### config.mk
export PLATFORM = ihp-sg13g2
export DESIGN_NAME = muldiv_unit
export DESIGN_NICKNAME = d
export VERILOG_FILES = /design/src/rtl/muldiv_unit.sv
export SDC_FILE = /design/constraint.sdc
export NUM_CORES = 1
export LEC_CHECK = 0
export BUFFER_PORTS_ARGS = -buffer_cell sg13g2_buf_2
export CAP_MARGIN = 25
export CORE_UTILIZATION = 41
export CTS_CLUSTER_SIZE = 6
export DETAILED_ROUTE_END_ITERATION = 8
export GPL_TIMING_DRIVEN = 0
export PLACE_DENSITY = 0.59
export SYNTH_ARGS = -nofsm -noshare
export SYNTH_HDL_FRONTEND = slang
export SYNTH_SLANG_ARGS = --single-unit
### constraint.sdc
create_clock -name clk_i -period 3 [get_ports clk_i]
set_clock_uncertainty 0.1 [all_clocks]
set_input_delay 0.15 -clock clk_i [delete_from_list [all_inputs] [get_ports clk_i]]
set_output_delay 0.15 -clock clk_i [all_outputs]
set_load 0.02 [all_outputs]
### src/rtl/muldiv_unit.sv
// rtl/muldiv_unit.sv - Iterative RV32M multiply/divide execution unit
//
// Radix-2 shift-add multiply and restoring divide, one iteration per cycle.
// Ports:
//   clk_i, rst_n_i   clock, asynchronous active-low reset
//   flush_i          synchronous abort of any in-flight operation
//   valid_i/ready_o  request handshake (funct3_i, op_a_i, op_b_i)
//   valid_o/ready_i  result handshake (result_o, registered)
module muldiv_unit #(
    parameter int XLEN          = 32,
    parameter bit EARLY_SPECIAL = 1'b1
) (
    input  logic            clk_i,
    input  logic            rst_n_i,
    input  logic            flush_i,
    input  logic            valid_i,
    output logic            ready_o,
    input  logic [2:0]      funct3_i,
    input  logic [XLEN-1:0] op_a_i,
    input  logic [XLEN-1:0] op_b_i,
    output logic            valid_o,
    input  logic            ready_i,
    output logic [XLEN-1:0] result_o
);

    localparam int            CW       = $clog2(XLEN);
    localparam logic [CW-1:0] CNT_INIT = CW'(XLEN - 1);

    typedef enum logic [1:0] {S_IDLE, S_CALC, S_FIX, S_DONE} state_t;

    state_t              state_q, state_d;
    logic [CW-1:0]       cnt_q;
    logic [2:0]          f3_q;
    logic                a_neg_q, neg_q, div0_q;
    logic [XLEN-1:0]     opnd_q;      // multiplicand or divisor magnitude
    logic [2*XLEN-1:0]   acc_q;       // mul: {product hi, multiplier/product lo}; div: {remainder, quotient}
    logic [XLEN-1:0]     result_q;

    // Request decode on the raw inputs, used only in the acceptance cycle.
    logic            accept;
    logic            is_div_in, a_signed_in, b_signed_in, a_neg_in, b_neg_in;
    logic            div0_in, ovf_in, special_in;
    logic [XLEN-1:0] a_mag_in, b_mag_in, special_res;

    always_comb begin
        is_div_in   = funct3_i[2];
        a_signed_in = (funct3_i == 3'b001) || (funct3_i == 3'b010) ||
                      (funct3_i == 3'b100) || (funct3_i == 3'b110);
        b_signed_in = (funct3_i == 3'b001) || (funct3_i == 3'b100) || (funct3_i == 3'b110);
        a_neg_in    = a_signed_in && op_a_i[XLEN-1];
        b_neg_in    = b_signed_in && op_b_i[XLEN-1];
        a_mag_in    = a_neg_in ? -op_a_i : op_a_i;
        b_mag_in    = b_neg_in ? -op_b_i : op_b_i;
        div0_in     = is_div_in && (op_b_i == '0);
        ovf_in      = is_div_in && !funct3_i[0] &&
                      (op_a_i == {1'b1, {(XLEN-1){1'b0}}}) && (op_b_i == '1);
        special_in  = EARLY_SPECIAL && (div0_in || ovf_in);
        // funct3_i[1] distinguishes remainder from quotient.
        if (div0_in) special_res = funct3_i[1] ? op_a_i : '1;
        else         special_res = funct3_i[1] ? '0 : op_a_i;
    end

    assign accept = (state_q == S_IDLE) && valid_i && !flush_i;

    // One iteration of the selected algorithm.
    logic [XLEN-1:0]   acc_hi, acc_lo;
    logic [XLEN:0]     mul_sum, div_shift, div_trial;
    logic [2*XLEN-1:0] acc_step;

    always_comb begin
        acc_hi    = acc_q[2*XLEN-1:XLEN];
        acc_lo    = acc_q[XLEN-1:0];
        mul_sum   = {1'b0, acc_hi} + (acc_lo[0] ? {1'b0, opnd_q} : '0);
        div_shift = {acc_hi, acc_lo[XLEN-1]};
        div_trial = div_shift - {1'b0, opnd_q};
        if (f3_q[2]) begin
            // The partial remainder stays below the divisor, so whenever the
            // shifted value overflows XLEN bits the trial subtraction succeeds.
            if (!div_trial[XLEN]) acc_step = {div_trial[XLEN-1:0], acc_lo[XLEN-2:0], 1'b1};
            else                  acc_step = {div_shift[XLEN-1:0], acc_lo[XLEN-2:0], 1'b0};
        end else begin
            acc_step = {mul_sum, acc_lo[XLEN-1:1]};
        end
    end

    // Sign correction and field select.
    logic [2*XLEN-1:0] prod_fix;
    logic [XLEN-1:0]   quot_fix, rem_fix, fix_res;

    always_comb begin
        prod_fix = neg_q ? -acc_q : acc_q;
        // A signed divide by zero must still yield all ones, so skip negation.
        quot_fix = (neg_q && !div0_q) ? -acc_lo : acc_lo;
        rem_fix  = a_neg_q ? -acc_hi : acc_hi;
        case (f3_q)
            3'b000:                 fix_res = prod_fix[XLEN-1:0];
            3'b001, 3'b010, 3'b011: fix_res = prod_fix[2*XLEN-1:XLEN];
            3'b100, 3'b101:         fix_res = quot_fix;
            default:                fix_res = rem_fix;
        endcase
    end

    // FSM: state register.
    always_ff @(posedge clk_i or negedge rst_n_i) begin
        if (!rst_n_i) state_q <= S_IDLE;
        else          state_q <= state_d;
    end

    // FSM: next state.
    always_comb begin
        state_d = state_q;
        case (state_q)
            S_IDLE: if (valid_i) state_d = special_in ? S_DONE : S_CALC;
            S_CALC: if (cnt_q == '0) state_d = S_FIX;
            S_FIX:  state_d = S_DONE;
            S_DONE: if (ready_i) state_d = S_IDLE;
            default: state_d = S_IDLE;
        endcase
        if (flush_i) state_d = S_IDLE;
    end

    // FSM: outputs.
    always_comb begin
        ready_o = (state_q == S_IDLE);
        valid_o = (state_q == S_DONE);
    end

    assign result_o = result_q;

    // Datapath registers.
    always_ff @(posedge clk_i or negedge rst_n_i) begin
        if (!rst_n_i) begin
            cnt_q    <= '0;
            f3_q     <= '0;
            a_neg_q  <= 1'b0;
            neg_q    <= 1'b0;
            div0_q   <= 1'b0;
            opnd_q   <= '0;
            acc_q    <= '0;
            result_q <= '0;
        end else if (accept) begin
            f3_q    <= funct3_i;
            a_neg_q <= a_neg_in;
            neg_q   <= a_neg_in ^ b_neg_in;
            div0_q  <= div0_in;
            cnt_q   <= CNT_INIT;
            opnd_q  <= is_div_in ? b_mag_in : a_mag_in;
            acc_q   <= {{XLEN{1'b0}}, (is_div_in ? a_mag_in : b_mag_in)};
            if (special_in) result_q <= special_res;
        end else if (state_q == S_CALC) begin
            acc_q <= acc_step;
            cnt_q <= cnt_q - CW'(1);
        end else if (state_q == S_FIX && !flush_i) begin
            result_q <= fix_res;
        end
    end

endmodule
; Word level (Yosys, flattened, before mapping)
; Index checks and enable logic that the tools add are counted.
[op_classes]
addsub = 8
muxes = 28
bitwise_logic = 1
eq_ne = 19
reduce_logical = 29
[op_table]
columns = cell, n
row1 = $mux W32, 14
row2 = $mux W64, 5
row3 = $neg A32 Y32, 4
row4 = $pmux W32 S3, 1
row5 = $eq A32 B32 Y1 const B, 2
row6 = $neg A64 Y64, 1
row7 = $add A32 B32 Y33, 1
row8 = $sub A33 B32 Y33, 1
row9 = $logic_not A32 Y1, 1
row10 = $eq A3 B3 Y1 const B, 4
row11 = $logic_and A1 B1 Y1, 10
row12 = $mux W2, 5
row13 = $mux W5, 2
row14 = $eq A3 B2 Y1 const B, 3
row15 = $pmux W2 S4, 1
row16 = $eq A3 B1 Y1 const B, 2
row17 = $logic_or A1 B1 Y1, 6
row18 = $ne A3 B3 Y1 const B, 2
row19 = $reduce_and A3 Y1, 2
row20 = $logic_not A5 Y1, 1
row21 = $sub A5 B1 Y5 const B, 1
row22 = $eq A2 B2 Y1 const B, 2
row23 = $reduce_bool A2 Y1, 2
row24 = $logic_not A1 Y1, 3
row25 = 9 further kinds, 9
[totals]
register_bits = 141
inputBits = 72
elab_cells = 94

; Depth between registers and ports, before layout
; Gate-level depths: netlist of run 1.
[depth]
word_depth = 9
depth_mapped = 20
ltp_nobuf = 12

; Least setup slack after synthesis of run 1
; OpenSTA, ideal clock, no wires.
[synth_path]
path_type = register to register
from = register acc_q[0]
to = register result_q[1], in the netlist result_o[1]
path_slack_ps = 520
arrival_ps = 2261
t_required_ps = 2781
path_stages_with_launch = 21
cell_sequence = dfrbpq_1 -> buf_8 -> or3_1 -> buf_4 -> nor4_2 -> buf_4 -> nand4_1 -> buf_2 -> or4_1 -> buf_4 -> or4_1 -> buf_4 -> or4_1 -> buf_4 -> buf_8 -> buf_8 -> o21ai_1 -> xnor2_1 -> a221oi_1 -> nor3_2 -> a21o_1
[synth_between]
elab_chain_cells = 6
[synth_lines]
columns = item, line
row1 = from (decl), 36  ; logic [2*XLEN-1:0] acc_q;
row2 = from (signal assigned), 148  ; acc_q <= {{XLEN{1'b0}}, (is_div_in ? a_mag_in : b_mag_in)};
row3 = from (signal assigned), 151  ; acc_q <= acc_step;
row4 = $neg A64 Y64 or $neg A32 Y32 (tied branches), "91, 93"
row5 = $mux W64 or $mux W32 (tied branches), "91, 93"
row6 = $pmux W32 S3 *, 95  ; case (f3_q)
row7 = $mux W32 *, 153  ; end else if (state_q == S_FIX && !flush_i) begin
row8 = $mux W32 *, 150  ; end else if (state_q == S_CALC) begin
row9 = $mux W32 *, 141  ; end else if (accept) begin
row10 = to (signal assigned), 149  ; if (special_in) result_q <= special_res;
row11 = to (signal assigned), 154  ; result_q <= fix_res;
row12 = to (decl), 37  ; logic [XLEN-1:0] result_q;
; Every way passes the cells marked *; elsewhere a longest branch is shown, timed or not. The select of a mux whose other input is x is not followed.
; A chain may end at the register's enable or synchronous reset.

; Worst setup path after layout of run 1
[layout_path]
from = register opnd_q[0]
to = register acc_q[35]
[layout_between]
elab_chain_cells = 5
[layout_lines]
columns = item, line
row1 = from (decl), 35  ; logic [XLEN-1:0] opnd_q;
row2 = from (signal assigned), 147  ; opnd_q <= is_div_in ? b_mag_in : a_mag_in;
row3 = $sub A33 B32 Y33 or $mux W32 (tied branches), "75, 73"
row4 = $mux W64 or $add A32 B32 Y33 (tied branches), "79, 73"
row5 = $mux W64 *, 76  ; if (f3_q[2]) begin
row6 = $mux W64 *, 150
row7 = $mux W64 *, 141
; Marks and branches as above.

==> summary.txt, run 1 <==
Post-synthesis sequential area ratio -> 0.224
Vias in the first global route -> 19,673
CTS tree -> built
Htree depth -> 5
Net Switching -> 5.65 mW
Final period utilization -> 0.983
Io pins -> 106
Worst-Skew Late Latency -> 0.40 ns
Netlist Area Pre-Place -> 30,900 sq um
Worst slack, placed -> -1.31 ns
Int Power -> 7.98 mW
Die width -> 309 microns
First-pass DRT Iterations -> 5
Top-area cell type share of the netlist area -> 0.224
Primary FF master, synth -> dfrbpq_1
Status -> complete, but fails checks
Worst-path maximum fanout -> 8
Tightest Pin Transition -> 0.475 ns
Slowest stage delay, CP -> 0.19 ns
Pin count of the biggest net entering global routing -> 17
DR WL/cell -> 35.9 microns
Starting Density -> 0.414
Chip height -> 309 microns
First-pass GRT wire length -> 153 mm
Antenna cells -> 0
Placer Congestion -> 0.566
Pins over their fanout limit -> 1
CTS root buffer -> buf_8
Final setup viols -> 0
Total clock buffers created by CTS -> 49
Static Leak -> 2570 nW
Vias post-DR -> 20,992
#FFs+latches synth -> 141
Hold Vio Cnt, Final -> 0
Power per cell area -> 375 nW/um^2
DP HPWL -> 89.7 mm
Max_cap viols -> 0
Post-Syn Area per Cell -> 11.9 sq um
Top sig layer -> Metal5
Crit path capture type -> register
Top-count cell post-synth -> o21ai_1
Share of layout cells above drive strength 1 -> 0.113
Clock power frac -> 0.176
Clk pin slew, worst setup/hold paths -> 0.03 ns
Failing checks -> max-fanout violations
R2r setup slk -> 0.05 ns
Gr usage total -> 0.145
Fmax -> 0.339 GHz
Critical Path Source Type -> register
Buffer levels on the longest clock path -> 3
CP delay by family, top -> buffers and inverters
Metal3 routed WL -> 46.4 mm
Port Buffers -> 73
Nets -> 3,092
YS warnings -> 1
DR iter-0 viols -> 1,986
WP buf/inv -> 23
Worst path most repeated cell -> buf_1
Total gr overflow -> 0
WL Metal4 -> 15.4 mm
Hold crit path type -> primary input to register
Final Max Slew Viols -> 0
Initial antenna violation count -> 0
Worst setup margin -> 0.0517 ns
Cell count after synthesis -> 2,584
Tap cells -> 0
Switching share of power -> 0.414
Critical Path AT -> 3.11 ns
Final routed DRC violation total -> 0
Comb pwr share -> 0.560
Sink Count -> 141
Crit-path slowest cell -> dfrbpq_2
Final WL -> 109 mm
Mapped Nets -> 2,656
Top cell type by total area after synthesis -> dfrbpq_1
Layout Cells excl Fill -> 3,031
Synth unique cells -> 37
CP Class -> register to register
Core Area -> 74,600 sq um
Worst ir drop on vdd -> 15.1 mV
Placed insts -> 2,867
Top post-synthesis cells by count -> o21ai_1 (375), nand2_1 (333), buf_1 (247), a21oi_1 (221), xnor2_1 (203)
Metal2 wire length -> 46.8 mm
Fin Hold WS -> 0.0353 ns
Flop pwr share -> 0.264
Syn-to-layout area delta -> 17.8%
Crit path time final -> 2.95 ns
Row cnt -> 72
Antenna-violating nets left -> 0
Crit path required time -> 3.17 ns
Synth top area cells -> dfrbpq_1 (22%), o21ai_1 (11%), xnor2_1 (9.5%), nand2_1 (7.8%), a21oi_1 (6.5%)
Rel. slew slack -> 0.811
Fillers -> 4,654
Vias/cell -> 6.93
Fin Setup TNS -> 0 ns
Die area -> 95,700 sq um
Unrepaired setup endpoints after global routing -> yes
power groups by stage:
stage	clock network [mW]	logic, mW	registers [mW]
floorplan	0	4.70	3.66
global placement	0	6.65	3.57
detailed placement	0	7.09	3.58
CTS	2.40	7.30	3.57
global route	2.52	8.20	3.63
finish	2.40	7.63	3.60
flip-flops by register name (all words and copies together), names as in the netlist:
register and flops:
f3_q 3, acc_q 64, neg_q 1, a_neg_q 1
result_o 32, cnt_q 5, opnd_q 32, state_q 2
div0_q 1
layer usage:
metal	GRT usage	vias to the layer above
Metal5	0	-
Metal4	0.0372	39
Metal3	0.224	1431
Metal2	0.334	9796
Metal1	-	9726
layout make-up:
class,count,area (sq um),share of cell area
clock inverter,13,70.8,0.00195
buffer,345,3230,0.0888
multi-input combinational,2011,20400,0.561
clock buffer,49,1500,0.0414
inverter,73,401,0.0110
timing repair buffer,399,3850,0.106
sequential,141,6920,0.190
worst reg2reg max path, delay by kind of cell (launching register included):
| family | cells | stage delay [ns] |
|---|---|---|
| xor+xnor | 2 | 0.20 |
| buf+inv | 23 | 1.62 |
| compound gates | 5 | 0.49 |
| flops | 1 | 0.19 |
| simple gates | 3 | 0.24 |
stage by stage:
step,power [mW],instance area (sq um),util
2_1_floorplan,8.36,30900,-
3_3_place_gp,10.2,31500,0.423
3_5_place_dp,10.7,33100,0.443
4_1_cts,13.3,35900,0.481
5_1_grt,14.4,36400,0.488
6_report,13.6,36400,0.488
path summary, 6_finish.rpt:
kind | from | end | cells after the start
max in group asynchronous | rst_n_i | result_o[22] | 5
min reg2reg | cnt_q[1] | cnt_q[1] | 1
min in group asynchronous | rst_n_i | result_o[7] | 2
max | opnd_q[0] | acc_q[35] | 33
min | op_b_i[16] | acc_q[16] | 4
max reg2reg | opnd_q[0] | acc_q[35] | 33
layout by cell type, fill, tap and decap left out, types with 63 or more instances in the layout:
master,Yosys,final
buf_1,247,484
buf_2,61,149
o21ai_1,375,375
nand2_1,333,331
a21oi_1,221,204
inv_1,72,84
xor2_1,64,64
dfrbpq_1,141,133
a21o_1,63,63
xnor2_1,203,203
nor2_1,189,186
kinds of logic (layout without fill, tap and decap cells):
family                    Yosys count  count (layout)  synth area share
and+or+nand+nor                   961             961             0.274
AOI/OAI and AO/OA                 760             760             0.243
buffers and inverters             432             879             0.120
xor gates and xnor gates          267             267             0.126
DFF                               141             141             0.224
muxes                              23              23            0.0135
what timing repair did:
item / CTS / global route
hold buffers: 37 / 1
pin swaps: 57 / 50
cloned: 0 / 0
setup buffers: 22 / 56
hold endpoints to repair: 42 / 1
endpoints found under the setup margin: 54 / 57
resized for setup: 80 / 46
Note: power is estimated with default switching activity, not from simulation.
==> inputs of run 2 (changes only) <==
--- a/config.mk
+++ b/config.mk
@@ -5,6 +5,7 @@
 export SDC_FILE = /design/constraint.sdc
 export NUM_CORES = 1
 export LEC_CHECK = 0
+export ABC_AREA = 1
 export BUFFER_PORTS_ARGS = -buffer_cell sg13g2_buf_2
 export CAP_MARGIN = 25
 export CORE_UTILIZATION = 41
==> summary.txt, run 2 <==
#FFs+latches synth -> 141
Io pins -> 106
Row cnt -> 67
Core Area -> 65,200 sq um
Worst Reg-to-Reg Cells -> 52
Fmax -> 0.235 GHz
Max_cap viols -> 0
Reg-to-reg startpoint -> acc_q[33]
Syn-to-layout area delta -> 33.8%
Die width -> 293 microns
Top-area cell type share of the netlist area -> 0.253
Primary FF master, synth -> dfrbpq_1
Die area -> 85,800 sq um
CTS root buffer -> buf_8
Worst path most repeated cell -> buf_1
Largest family of logic cells by synthesized area -> simple AND/OR/NAND/NOR gates
Port Buffers -> 94
Worst reg2reg endpoint -> acc_q[35]
Share of layout cells above drive strength 1 -> 0.165
Rel. slew slack -> 0.794
Total clock buffers created by CTS -> 49
DR iter-0 viols -> 2,314
Worst setup margin -> -1.26 ns
Multiplexer share of the synthesized area -> 0.00133
Critical Path Source Type -> register
Final design utilization -> 0.560
Static Leak -> 2030 nW
Sink Count -> 141
WL Metal4 -> 17.1 mm
Worst ir drop on vdd -> 27.1 mV
Vias post-DR -> 21,189
Unrepaired setup endpoints after global routing -> yes
Final period utilization -> 1.42
Worst-path maximum fanout -> 7
Failing checks -> max-fanout violations, negative setup slack
Max FFs per register -> 64
Fin Setup TNS -> -51.83 ns
CTS tree -> built
Worst slack, placed -> -1.50 ns
Total gr overflow -> 0
Starting Density -> 0.419
Top cell type by total area after synthesis -> dfrbpq_1
Complex-gate fraction of the synthesized area -> 0.222
Cell count after synthesis -> 2,408
Pins over their fanout limit -> 1
Clock power frac -> 0.128
Mapped Nets -> 2,480
Antenna-violating nets left -> 0
First-pass DRT Iterations -> 5
Final routed DRC violation total -> 0
Final Max Slew Viols -> 0
Hold Vio Cnt, Final -> 0
Status -> complete, but fails checks
Net Switching -> 8.46 mW
Most frequent cells in the layout -> buf_1 (697), nand2_1 (317), o21ai_1 (255)
Buffer levels on the longest clock path -> 3
Metal3 routed WL -> 42.1 mm
Placer Congestion -> 0.555
Slowest stage delay, CP -> 0.19 ns
CP Class -> register to register
Clk pin slew, worst setup/hold paths -> 0.03 ns
Vias/cell -> 6.57
Pin count of the biggest net entering global routing -> 17
Flop pwr share -> 0.219
Switching share of power -> 0.451
First-pass GRT wire length -> 147 mm
Power per cell area -> 514 nW/um^2
Setup crit start -> acc_q[33]
Initial antenna violation count -> 0
Antenna cells -> 0
Netlist Area Pre-Place -> 27,300 sq um
Post-synthesis sequential area ratio -> 0.253
Htree depth -> 5
Xor/xnor share of the synthesized area -> 0.0671
DP HPWL -> 77.3 mm
Synth unique cells -> 37
Crit path time final -> 4.26 ns
Crit path required time -> 3.16 ns
Top post-synthesis cells by count -> nand2_1 (409), o21ai_1 (255), inv_1 (229), a21oi_1 (221), nand3_1 (201)
Final WL -> 104 mm
Commonest non-fill, non-tap cell in the layout -> buf_1
Fillers -> 3,749
Worst-Skew Late Latency -> 0.38 ns
Final setup viols -> 66
Crit path capture type -> register
Hold crit path type -> primary input to register
Placed insts -> 2,653
Crit-path slowest cell -> dfrbpq_2
Chip height -> 293 microns
Tap cells -> 0
Nets -> 3,285
Metal2 wire length -> 44.5 mm
YS warnings -> 1
Post-Syn Area per Cell -> 11.3 sq um
Tightest Pin Transition -> 0.516 ns
Gr usage total -> 0.153
R2r setup slk -> -1.26 ns
Comb pwr share -> 0.653
Critical Path AT -> 4.42 ns
Layout Cells excl Fill -> 3,224
Top-count cell post-synth -> nand2_1
DR WL/cell -> 32.2 microns
Synth top area cells -> dfrbpq_1 (25%), nand2_1 (11%), o21ai_1 (8.5%), a21oi_1 (7.4%), nand3_1 (6.7%)
Int Power -> 10.3 mW
Min-Delay Path Depth -> 4
Top reg by flops -> acc_q
Vias in the first global route -> 19,488
Simple-gate share of the synthesized area -> 0.332
Worst setup path end -> acc_q[35]
-- run 2: changes by cell type after synthesis, moves of 34 or more --
cell | previous run | this run
nand3_1 | 53 | 201
nor2_1 | 189 | 155
o21ai_1 | 375 | 255
xnor2_1 | 203 | 110
xor2_1 | 64 | 16
buf_1 | 247 | 148
and2_1 | 54 | 7
nor2_2 | 1 | 44
nand2_1 | 333 | 409
inv_1 | 72 | 229
-- run 2: power groups by stage --
stage                     clock (mW)  combinational, mW  sequential [mW]
after floorplan                    0               5.90             4.06
after global placement             0               8.36             4.09
after detailed placement           0               8.96             4.09
after CTS                       2.39               11.1             4.09
after global routing            2.50               13.2             4.16
final                           2.40               12.2             4.10
-- run 2: cell families (layout without fill, tap and decap cells) --
family                 Yosys count  after routing
AO/OA/AOI/OAI                  616            616
flip-flops                     141            141
multiplexers                     2              2
XOR/XNOR                       126            126
buffers and inverters          458           1274
AND/OR/NAND/NOR               1065           1065
-- run 2: worst min path at each step --
stage	slack, ns	startpoint	to
final	0.03	op_a_i[25]	opnd_q[25]
after CTS	0.0002	op_a_i[4]	opnd_q[4]
after global routing	0.01	op_b_i[23]	opnd_q[23]
after global placement	0.19	result_o[31]	result_o[31]
after detailed placement	0.19	result_o[28]	result_o[28]
after floorplan	0.15	rst_n_i	a_neg_q
-- run 2: cell type report --
cell class / instances / area, sq um / area share
clock inverter: 13 / 70.8 / 0.00194
multi-input combinational: 1809 / 17500 / 0.481
sequential: 141 / 6920 / 0.190
clock buffer: 49 / 1500 / 0.0412
inverter: 251 / 1480 / 0.0406
timing repair buffer: 759 / 7050 / 0.193
buffer: 202 / 1920 / 0.0527
-- run 2: timing repair --
| action | in CTS | in global routing |
|---|---|---|
| setup buffers | 401 | 176 |
| hold buffers | 52 | 0 |
| resized for setup | 124 | 151 |
| hold endpoints to repair | 39 | 0 |
| pin swaps | 67 | 86 |
| endpoints found under the setup margin | 73 | 83 |
-- run 2: stage by stage --
stage,power [mW],hold slack (ns),cell area (sq um)
after global placement,12.4,0.189,28200
after detailed placement,13.0,0.190,29300
after global routing,19.9,0.0127,36500
after floorplan,9.96,0.147,27300
after CTS,17.6,0.000219,35300
final,18.8,0.0308,36500
-- run 2: critical path: cells and delay by family, from the launching register on --
kind	cells	cell delay, ns
and+or+nand+nor	7	0.38
xor gates and xnor gates	1	0.09
buffers and inverters	44	3.40
DFF	1	0.19
-- run 2: per-layer routing --
metal	share of wire	global-route usage
Metal2	0.43	0.363
Metal3	0.41	0.224
Metal4	0.16	0.0451
Metal5	0.0022	0
